`src/rtl/register_32_bits.sv`:
```
// General-purpose data register with load enable and asynchronous clear.
// Serves as the storage element for register-file entries and for pipeline
// or temporary registers. Q comes straight from the storage flops.
// Until Clr has been asserted, Q is undefined.
module register_32_bits #(
  parameter int               WIDTH       = 32,
  parameter logic [WIDTH-1:0] RESET_VALUE = '0
) (
  output logic [WIDTH-1:0] Q,
  input  logic [WIDTH-1:0] D,
  input  logic             Clk,
  input  logic             Clr,
  input  logic             Le
);

  // Clear wins over load, even at the same edge. A load captures D on the rising edge.
  always_ff @(posedge Clk or posedge Clr) begin
    if (Clr)
      Q <= RESET_VALUE;
    else if (Le)
      Q <= D;
  end

endmodule

```
`config.mk`:
```
export PLATFORM = asap7
export DESIGN_NAME = register_32_bits
export DESIGN_NICKNAME = d
export VERILOG_FILES = /design/src/rtl/register_32_bits.sv
export SDC_FILE = /design/constraint.sdc
export NUM_CORES = 1
export LEC_CHECK = 0
export ABC_CLOCK_PERIOD_IN_PS = 205
export BUFFER_PORTS_ARGS = -buffer_cell BUFx2_ASAP7_75t_R
export CAP_MARGIN = 20
export CORE_AREA = 1 1 7.9 8.1
export CORNER = WC
export DETAILED_ROUTE_END_ITERATION = 8
export DIE_AREA = 0 0 8.9 9.1
export PLACE_DENSITY = 0.79
export SETUP_SLACK_MARGIN = 40.0
export SYNTH_ARGS = -nofsm -noshare
export SYNTH_HDL_FRONTEND = slang
export SYNTH_SLANG_ARGS = --single-unit
```
`constraint.sdc`:
```
# times in ps, capacitances in fF
create_clock -name Clk -period 205 [get_ports Clk]
set_clock_uncertainty 10 [all_clocks]
set_input_delay 30.75 -clock Clk [delete_from_list [all_inputs] [get_ports Clk]]
set_output_delay 30.75 -clock Clk [all_outputs]
set_load 2 [all_outputs]
```
==> results of run 1 <==
-- worst min-delay path by stage --
stage / end / slack, ps / depth (start not counted)
2_1_floorplan: Q[10] / 43 / 3
3_3_place_gp: Q[19] / 70 / 4
3_5_place_dp: Q[19] / 71 / 4
4_1_cts: Q[19] / 6 / 5
5_1_grt: Q[11] / 5 / 5
6_report: Q[23] / 10 / 5
-- per-layer routing --
layer  vias up  share of wire, %
M1         813                 -
M5           0               6.4
M4          46                11
M3         133                53
M2        1053                29
M7           -                 0
M6           0                 0
-- per-stage QoR --
stage / hold slack, ps / util [%]
floorplan: 42.65 / -
global placement: 69.55 / 63.45
detailed placement: 70.57 / 63.45
CTS: 5.614 / 80.13
global route: 5.297 / 84.25
finish: 9.502 / 84.25
-- power groups by stage --
stage	Combinational [mW]	Clock [mW]	Sequential, mW
floorplan	0.0584	0	0.147
global placement	0.0826	0	0.147
detailed placement	0.0833	0	0.147
CTS	0.130	0.0858	0.144
global route	0.152	0.0905	0.144
finish	0.146	0.0844	0.144
-- area by class of cell --
class / count / area (um2)
Clock buffer: 8 / 0.6853
Fill cell: 201 / 7.582
Inverter: 65 / 3.324
Multi-Input combinational cell: 64 / 6.474
Sequential cell: 32 / 12.13
Tap cell: 52 / 1.516
Tie cell: 32 / 1.400
Timing Repair Buffer: 159 / 15.03
-- logic make-up (layout without fill, tap and decap cells) --
| logic type | Yosys count | count (layout) | synth area share [%] |
|---|---|---|---|
| simple gates | 32 | 32 | 14.01 |
| flops | 32 | 32 | 52.99 |
| other cells | 1 | 32 | 0.1911 |
| buf+inv | 72 | 232 | 18.54 |
| compound gates | 32 | 32 | 14.27 |
-- cell usage in the layout (no fill, tap or decap), drive strengths merged --
master,count
BUF,167
DFFASRHQN,32
INV,65
NAND2,32
OA21,32
TIEHI,32
-- what timing repair did --
item,CTS,global route
hold endpoints to repair,64,0
setup buffers,30,22
endpoints found under the setup margin,64,64
gates cloned,0,0
gates resized for setup,93,23
hold buffers,33,0
-- tightest hold or removal path, stage by stage --
cell and delay, ps:
BUFx2 23, BUFx2 26, INVx1 11, NAND2x1 10, OA21x2 23
==> results.json, run 1 <==
{
  "outcome": "finished with violations",
  "violations": "negative setup slack",
  "timing.final.ws_setup_ps": -64.28,
  "grt_pass1_wl_um": 855,
  "route.m4.wl_um": 62,
  "synth_top_area_share_pct": 52.99,
  "slew-limit-headroom_pct": 71.02,
  "wl_per_cell_um": 1.357,
  "finalCriticalPeriod_ps": 269.3,
  "reg_top3": "Q x32",
  "path_class": "reg -> out",
  "synthFlopType": "DFFASRHQNx1",
  "max_freq_mhz": 3714,
  "core_area_um2": 48.14,
  "synth_warnings": 1,
  "arrival_ps": 229,
  "p_int_mw": 0.2652,
  "slew_violations": 0,
  "final_cells": 412,
  "r2r_slack_ps": -31,
  "m2_usage_pct": 13.85,
  "clk_path_buf_depth": 2,
  "crit_chain": "INVx2 > BUFx6f",
  "largest_reg_flops": 32,
  "cts_root_buf": "BUFx2",
  "reg2reg_depth": 4,
  "io_buffers": 66,
  "yosysSeqAreaShare_pct": 52.99,
  "critical-path-slowest-cell": "DFFASRHQNx1",
  "postSynthAreaPerCell_um2": 0.1354,
  "power_frac_comb_pct": 39.0,
  "worstSetupEndpointType": "output port",
  "ir_worst_vdd_mv": 2.421,
  "viasPerCell": 4.964,
  "cts.htree.levels": 2,
  "drc": 0,
  "synth_cell_type_count": 8,
  "required_ps": 164,
  "final.setup.tns_ps": -2535,
  "clock-sinks": 32,
  "grt_max_degree": 33,
  "power_switching_mw": 0.1087,
  "fin_crit_sh_pct": 131.4,
  "cp.depth": 2,
  "seqPwrFrac_pct": 38.4,
  "hold_start": "D[23]",
  "start_util_pct": 47.55,
  "crit_buf_inv": 2,
  "synth_most_common_cell": "INVx1",
  "grt-ovfl-total": 0,
  "antenna_left": 0,
  "dieArea_um2": 80.99,
  "dp_cells": 319,
  "ys_seq_elements": 32,
  "wl_m3_um": 298,
  "syn_area_um2": 22.89,
  "cts_made_buffers": 5,
  "drt-pass1-iter-count": 3,
  "diodes": 0,
  "final_area_um2": 40.56,
  "finalSetupViolCount": 62,
  "clkLatencyLatePin_ps": 74,
  "grt_use_m4_pct": 4.317,
  "fp.dieW_um": 8.900,
  "p_leak_nw": 428.2,
  "ios": 67,
  "regMostFlops": "Q",
  "place.gp.congestion": 0.5182,
  "cts_tree": "built",
  "worstMarginPinSlew_ps": 92.73,
  "crit_start": "Q[22]",
  "syn_inst": 169,
  "clk_pin_slew_ps": 44,
  "gr-usage-m3_pct": 19.22,
  "crit_path_start_kind": "register",
  "synth_top_area_cell": "DFFASRHQNx1",
  "synthArstFlopShare_pct": 100.0,
  "r2r-start": "Q[16]",
  "finalHoldViolCount": 0,
  "drt_iter0_markers": 7,
  "die_h_um": 9.100,
  "placed_area_um2": 30.55,
  "m2_length_um": 161,
  "top_usage_layer": "M3",
  "synth_common_cells": "65 x INVx1, 32 x DFFASRHQNx1, 32 x OA21x2, 25 x NAND2x1, 7 x NAND2x2",
  "clockPowerShare_pct": 22.5,
  "cp_top_family": "flip-flops",
  "swShare_pct": 29.05,
  "slowest_delay_ps": 102,
  "hp-class": "in -> reg",
  "row_count": 26,
  "synth_area_leaders": "DFFASRHQNx1 53%, OA21x2 14%, INVx1 12%",
  "critPathMaxFanout": 2,
  "rsz0062_at_grt": "yes",
  "totalWireLength_um": 559,
  "drv_cap": 0,
  "place_ws_ps": -7.090,
  "area_growth_pct": 77.19,
  "grt_pass1_vias": 2070,
  "crit_end": "Q[22]",
  "vias": 2045,
  "power_mw": 0.3744,
  "grt_use_total_pct": 8.494,
  "rr_endpoint": "Q[16]",
  "dp_hpwl_um": 315.2,
  "final_layout_size_suffix_gt1_share_pct": 66.39,
  "powerDensity_nw_per_um2": 9229,
  "nets": 394
}
No activity file was read; power rests on OpenSTA's default activity.
==> run 2, diff against run 1 <==
--- a/config.mk
+++ b/config.mk
@@ -13,6 +13,8 @@
 export DETAILED_ROUTE_END_ITERATION = 8
 export DIE_AREA = 0 0 8.9 9.1
 export PLACE_DENSITY = 0.79
+export RECOVER_POWER = 50
+export REMOVE_ABC_BUFFERS = 1
 export SETUP_SLACK_MARGIN = 40.0
 export SYNTH_ARGS = -nofsm -noshare
 export SYNTH_HDL_FRONTEND = slang
==> run 2 against run 1 <==
  * Flip-flop and latch count unchanged
  * Sequential power about the same
  * Fmax decreased by 1.7%
  * Clock-buffer cell count unchanged
  * Hold slack got worse by 4.7 ps
  * Power increased by 1.8%
  * Global-route usage decreased by 0.56 points
  * Critical path depth unchanged
  * Setup slack got worse by 4.7 ps
  * The flow still finishes with violations (negative setup slack)
  * Die area unchanged
  * Register-to-register slack improved by 4 ps
  * Largest power group is now registers
==> results.json, run 2 (same netlist as run 1, synthesis figures left out) <==
{
  "layout_common_cells": "82 x BUFx3, 74 x BUFx2, 64 x INVx1",
  "cts_root_buf": "BUFx2",
  "finalCriticalPeriod_ps": 273.9,
  "cts.htree.levels": 2,
  "cts_tree": "built",
  "crit_buf_inv": 2,
  "fp.dieW_um": 8.900,
  "fillCellCount": 242,
  "drt_iter0_markers": 8,
  "slew_violations": 0,
  "hold_depth": 5,
  "p_leak_nw": 382.9,
  "row_count": 26,
  "viasPerCell": 4.786,
  "gr-usage-m3_pct": 17.18,
  "critPathMaxFanout": 2,
  "drt-pass1-iter-count": 4,
  "arrival_ps": 233,
  "final_common_cell": "BUFx3",
  "grt-ovfl-total": 0,
  "rsz0062_at_grt": "yes",
  "worstSetupEndpointType": "output port",
  "timing.final.ws_setup_ps": -68.95,
  "hp-class": "in -> reg",
  "dp_hpwl_um": 314.5,
  "drc": 0,
  "reg_top3": "Q x32",
  "wl_per_cell_um": 1.217,
  "crit_chain": "INVx1 > BUFx3",
  "powerDensity_nw_per_um2": 9882,
  "crit_path_start_kind": "register",
  "clk_path_buf_depth": 2,
  "outcome": "finished with violations",
  "clk_pin_slew_ps": 49,
  "power_mw": 0.3809,
  "ios": 67,
  "grt_max_degree": 33,
  "totalWireLength_um": 500,
  "dieArea_um2": 80.99,
  "slew-limit-headroom_pct": 34.00,
  "area_growth_pct": 68.40,
  "m2_usage_pct": 13.61,
  "grt_use_total_pct": 7.930,
  "final.setup.tns_ps": -2450,
  "path_class": "reg -> out",
  "place_ws_ps": -9.038,
  "nets": 393,
  "largest_reg_flops": 32,
  "clock-sinks": 32,
  "cp.depth": 2,
  "finalSetupViolCount": 58,
  "core_area_um2": 48.14,
  "ir_worst_vdd_mv": 3.818,
  "cp_top_family": "flip-flops",
  "antenna_left": 0,
  "top_usage_layer": "M3",
  "die_h_um": 9.100,
  "clkLatencyLatePin_ps": 74,
  "violations": "negative setup slack",
  "grt_pass1_wl_um": 796,
  "vias": 1967,
  "finalHoldViolCount": 0,
  "worstMarginPinSlew_ps": 211.2,
  "diodes": 0,
  "grt_pass1_vias": 1963,
  "place.gp.congestion": 0.4952,
  "grt_use_m4_pct": 4.111,
  "fin_crit_sh_pct": 133.6,
  "io_buffers": 66,
  "cts_made_buffers": 5,
  "regMostFlops": "Q",
  "max_freq_mhz": 3650,
  "start_util_pct": 47.55,
  "final_layout_size_suffix_gt1_share_pct": 57.38,
  "required_ps": 164,
  "slowest_delay_ps": 99,
  "drv_cap": 0,
  "reg2reg_depth": 4,
  "critical-path-slowest-cell": "DFFASRHQNx1"
}
==> run 2: cell count changes in the layout (fill, tap and decap cells not counted), sizes merged <==
cell,previous run,this run
BUF,167,166
==> run 2: stage by stage <==
| stage | utilization, % | hold slack [ps] | std cells | cell area, um2 |
|---|---|---|---|---|
| after floorplan | - | 32.03 | 193 | 22.85 |
| after global placement | 62.60 | 69.76 | 318 | 30.14 |
| after detailed placement | 62.60 | 70.65 | 318 | 30.14 |
| after CTS | 75.80 | 3.529 | 389 | 36.49 |
| after global routing | 80.07 | 0.2109 | 411 | 38.55 |
| final | 80.07 | 4.797 | 411 | 38.55 |
==> run 2: area by class of cell <==
class                   count  area, um2  share of cell area (%)
well taps                  52      1.516                   3.933
inverters                  65      2.858                   7.413
flip-flops and latches     32      12.13                   31.47
clock buffers               8     0.9477                   2.458
multi-input cells          64      6.474                   16.79
repair buffers            158      13.22                   34.30
tie cells                  32      1.400                   3.631
==> run 2: where the power goes <==
part           internal (mW)  switching (mW)
sequential             0.137         0.00387
clock                 0.0641          0.0472
combinational         0.0754          0.0530
==> run 2: worst paths after layout <==
check	slack (ps)	endpoint	startpoint
min in group asynchronous	46	Q[6]	Clr
worst max-delay path	-69	Q[12]	Q[12]
worst max register to register	-27	Q[18]	Q[18]
worst min register to register	100	Q[3]	Q[3]
worst min-delay path	5	Q[17]	D[17]
max in group asynchronous	84	Q[26]	Clr
==> run 2: timing repair <==
action / in CTS / in global routing
hold buffers: 34 / 0
endpoints found under the hold margin: 64 / 0
pin swaps: 1 / 1
endpoints found under the setup margin: 64 / 64
resized for setup: 56 / 29
setup buffers: 29 / 22
==> run 2: metal layers <==
layer  routed length [um]  part of all wire [%]
M2                    157                    31
M3                    249                    50
M4                     54                    11
M5                     38                   7.6
M6                      0                     0
M7                      0                     0
==> run 2: worst reg2reg max path, delay by kind of cell (launching register included) <==
kind                   cells  stage delay [ps]
DFF                        1               93
buffers and inverters      3               80
AOI/OAI and AO/OA          1               28
==> run 3, diff against run 2 <==
--- a/config.mk
+++ b/config.mk
@@ -6,7 +6,7 @@
 export NUM_CORES = 1
 export LEC_CHECK = 0
 export ABC_CLOCK_PERIOD_IN_PS = 205
-export BUFFER_PORTS_ARGS = -buffer_cell BUFx2_ASAP7_75t_R
+export BUFFER_PORTS_ARGS = -buffer_cell BUFx3_ASAP7_75t_R
 export CAP_MARGIN = 20
 export CORE_AREA = 1 1 7.9 8.1
 export CORNER = WC
==> run 3 against run 2 <==
  * The flow still finishes with violations (negative setup slack)
  * First-iteration DRC count rose to 3.4 times the previous value
  * Clock power fell by 25%
  * Clock-buffer cell count unchanged
  * Die area stayed put
  * Power fell by 6.3%
  * Wire length increased by 7.6%
  * Sequential power barely moved
  * Fmax up 1.6%
  * Flip-flop and latch count is the same
  * Register-to-register slack got worse by 3 ps
  * Largest cell class unchanged
  * Largest power group unchanged
==> results.json, run 3 (same netlist as run 1, synthesis figures left out) <==
{
  "outcome": "finished with violations",
  "violations": "negative setup slack",
  "multiInputGateArea_um2": 6.474,
  "vias": 1935,
  "drt-pass1-iter-count": 3,
  "clk_pin_slew_ps": 45,
  "required_ps": 164,
  "final_cells": 413,
  "m2_length_um": 157,
  "route.m4.wl_um": 61,
  "fin_util_pct": 80.50,
  "final_common_cell": "BUFx3",
  "rsz0062_at_grt": "yes",
  "fillCellCount": 235,
  "arrival_ps": 229,
  "regMostFlops": "Q",
  "place.gp.congestion": 0.5045,
  "layout_common_cells": "119 x BUFx3, 64 x INVx1, 44 x BUFx2",
  "grt_pass1_vias": 1973,
  "finalCriticalPeriod_ps": 269.5,
  "ios": 67,
  "row_count": 26,
  "viasPerCell": 4.685,
  "place_ws_ps": -9.443,
  "clock-sinks": 32,
  "drc": 0,
  "powerDensity_nw_per_um2": 9210,
  "grt_max_degree": 33,
  "area_growth_pct": 69.30,
  "dieArea_um2": 80.99,
  "fp.dieW_um": 8.900,
  "start_util_pct": 47.55,
  "cts_tree": "built",
  "ff_latch_area_um2": 12.13,
  "drv_cap": 0,
  "worstMarginPinSlew_ps": 210.7,
  "finalHoldViolCount": 0,
  "diodes": 0,
  "dp_cells": 319,
  "clk_path_buf_depth": 2,
  "core_area_um2": 48.14,
  "grt_pass1_wl_um": 788,
  "wl_per_cell_um": 1.303,
  "worstSetupEndpointType": "output port",
  "timing.final.ws_setup_ps": -64.55,
  "largest_reg_flops": 32,
  "reg_top3": "Q x32",
  "path_class": "reg -> out",
  "max_freq_mhz": 3710,
  "top_layer": "M5",
  "fin_crit_sh_pct": 131.5,
  "final_layout_size_suffix_gt1_share_pct": 57.62,
  "finalSetupViolCount": 60,
  "slew-limit-headroom_pct": 34.16,
  "nets": 395,
  "p_leak_nw": 390.0,
  "wl_m3_um": 283,
  "antenna_left": 0,
  "totalWireLength_um": 538,
  "drt_iter0_markers": 27,
  "grt-ovfl-total": 0,
  "clkLatencyLatePin_ps": 71,
  "ir_worst_vdd_mv": 3.377,
  "io_buffers": 66,
  "dp_hpwl_um": 311.4,
  "cts_root_buf": "BUFx2",
  "critPathMaxFanout": 2,
  "slew_violations": 0,
  "power_mw": 0.3569,
  "hold-worst-slack_ps": 8.347,
  "crit_path_start_kind": "register",
  "die_h_um": 9.100,
  "grt_use_total_pct": 7.777,
  "hp-class": "in -> reg",
  "cts.htree.levels": 2,
  "cts_made_buffers": 5
}
[run 3: cell types whose count changed in the layout (fill, tap and decap cells not counted)]
| cell | delta |
|---|---|
| BUFx6f | -3 |
| BUFx2 | -30 |
| BUFx10 | -2 |
| BUFx3 | +37 |
[run 3: final timing paths]
| check | start | to | slack (ps) | cells past startpoint |
|---|---|---|---|---|
| max | Q[10] | Q[10] | -65 | 2 |
| max in group asynchronous | Clr | Q[0] | 88 | 4 |
| min in group asynchronous | Clr | Q[8] | 43 | 4 |
| max reg2reg | Q[10] | Q[10] | -30 | 4 |
| min reg2reg | Q[30] | Q[30] | 97 | 2 |
| min | D[27] | Q[27] | 8 | 5 |
[run 3: timing repair]
item	4_1_cts	5_1_grt
setup endpoints to repair	64	64
endpoints found under the hold margin	64	0
cloned	0	0
pin swaps	1	1
setup buffers	31	22
resized for setup	28	25
hold buffers	33	0
[run 3: area by class of cell]
| type | count | area share [%] |
|---|---|---|
| Timing Repair Buffer | 160 | 35.33 |
| Clock buffer | 8 | 1.768 |
| Tap cell | 52 | 3.913 |
| Inverter | 65 | 7.374 |
| Sequential cell | 32 | 31.30 |
| Tie cell | 32 | 3.612 |
| Multi-Input combinational cell | 64 | 16.70 |
[run 3: metrics by stage]
| stage | instance area, um2 | setup TNS (ps) |
|---|---|---|
| after floorplan | 22.85 | 0 |
| after global placement | 31.08 | -85.45 |
| after detailed placement | 31.08 | -129.5 |
| after CTS | 36.84 | -1960 |
| after global routing | 38.75 | -2933 |
| final | 38.75 | -2420 |
[run 3: report_power, final]
part           internal [mW]  leakage, nW  switching [mW]
clock                 0.0395         9.90          0.0439
combinational         0.0781          296          0.0540
sequential             0.137         84.0         0.00386
total                  0.255          390           0.102
[run 3: layer usage]
metal | vias up | GRT usage, %
M7 | - | 0
M6 | 0 | 0
M5 | 0 | 3.267
M4 | 42 | 4.265
M3 | 116 | 17.63
M2 | 962 | 12.71
M1 | 815 | -
[run 3: worst max-delay path: stages, from the launching register on]
cell         delay [ps]
DFFASRHQNx1          97
INVx1                26
BUFx3                33
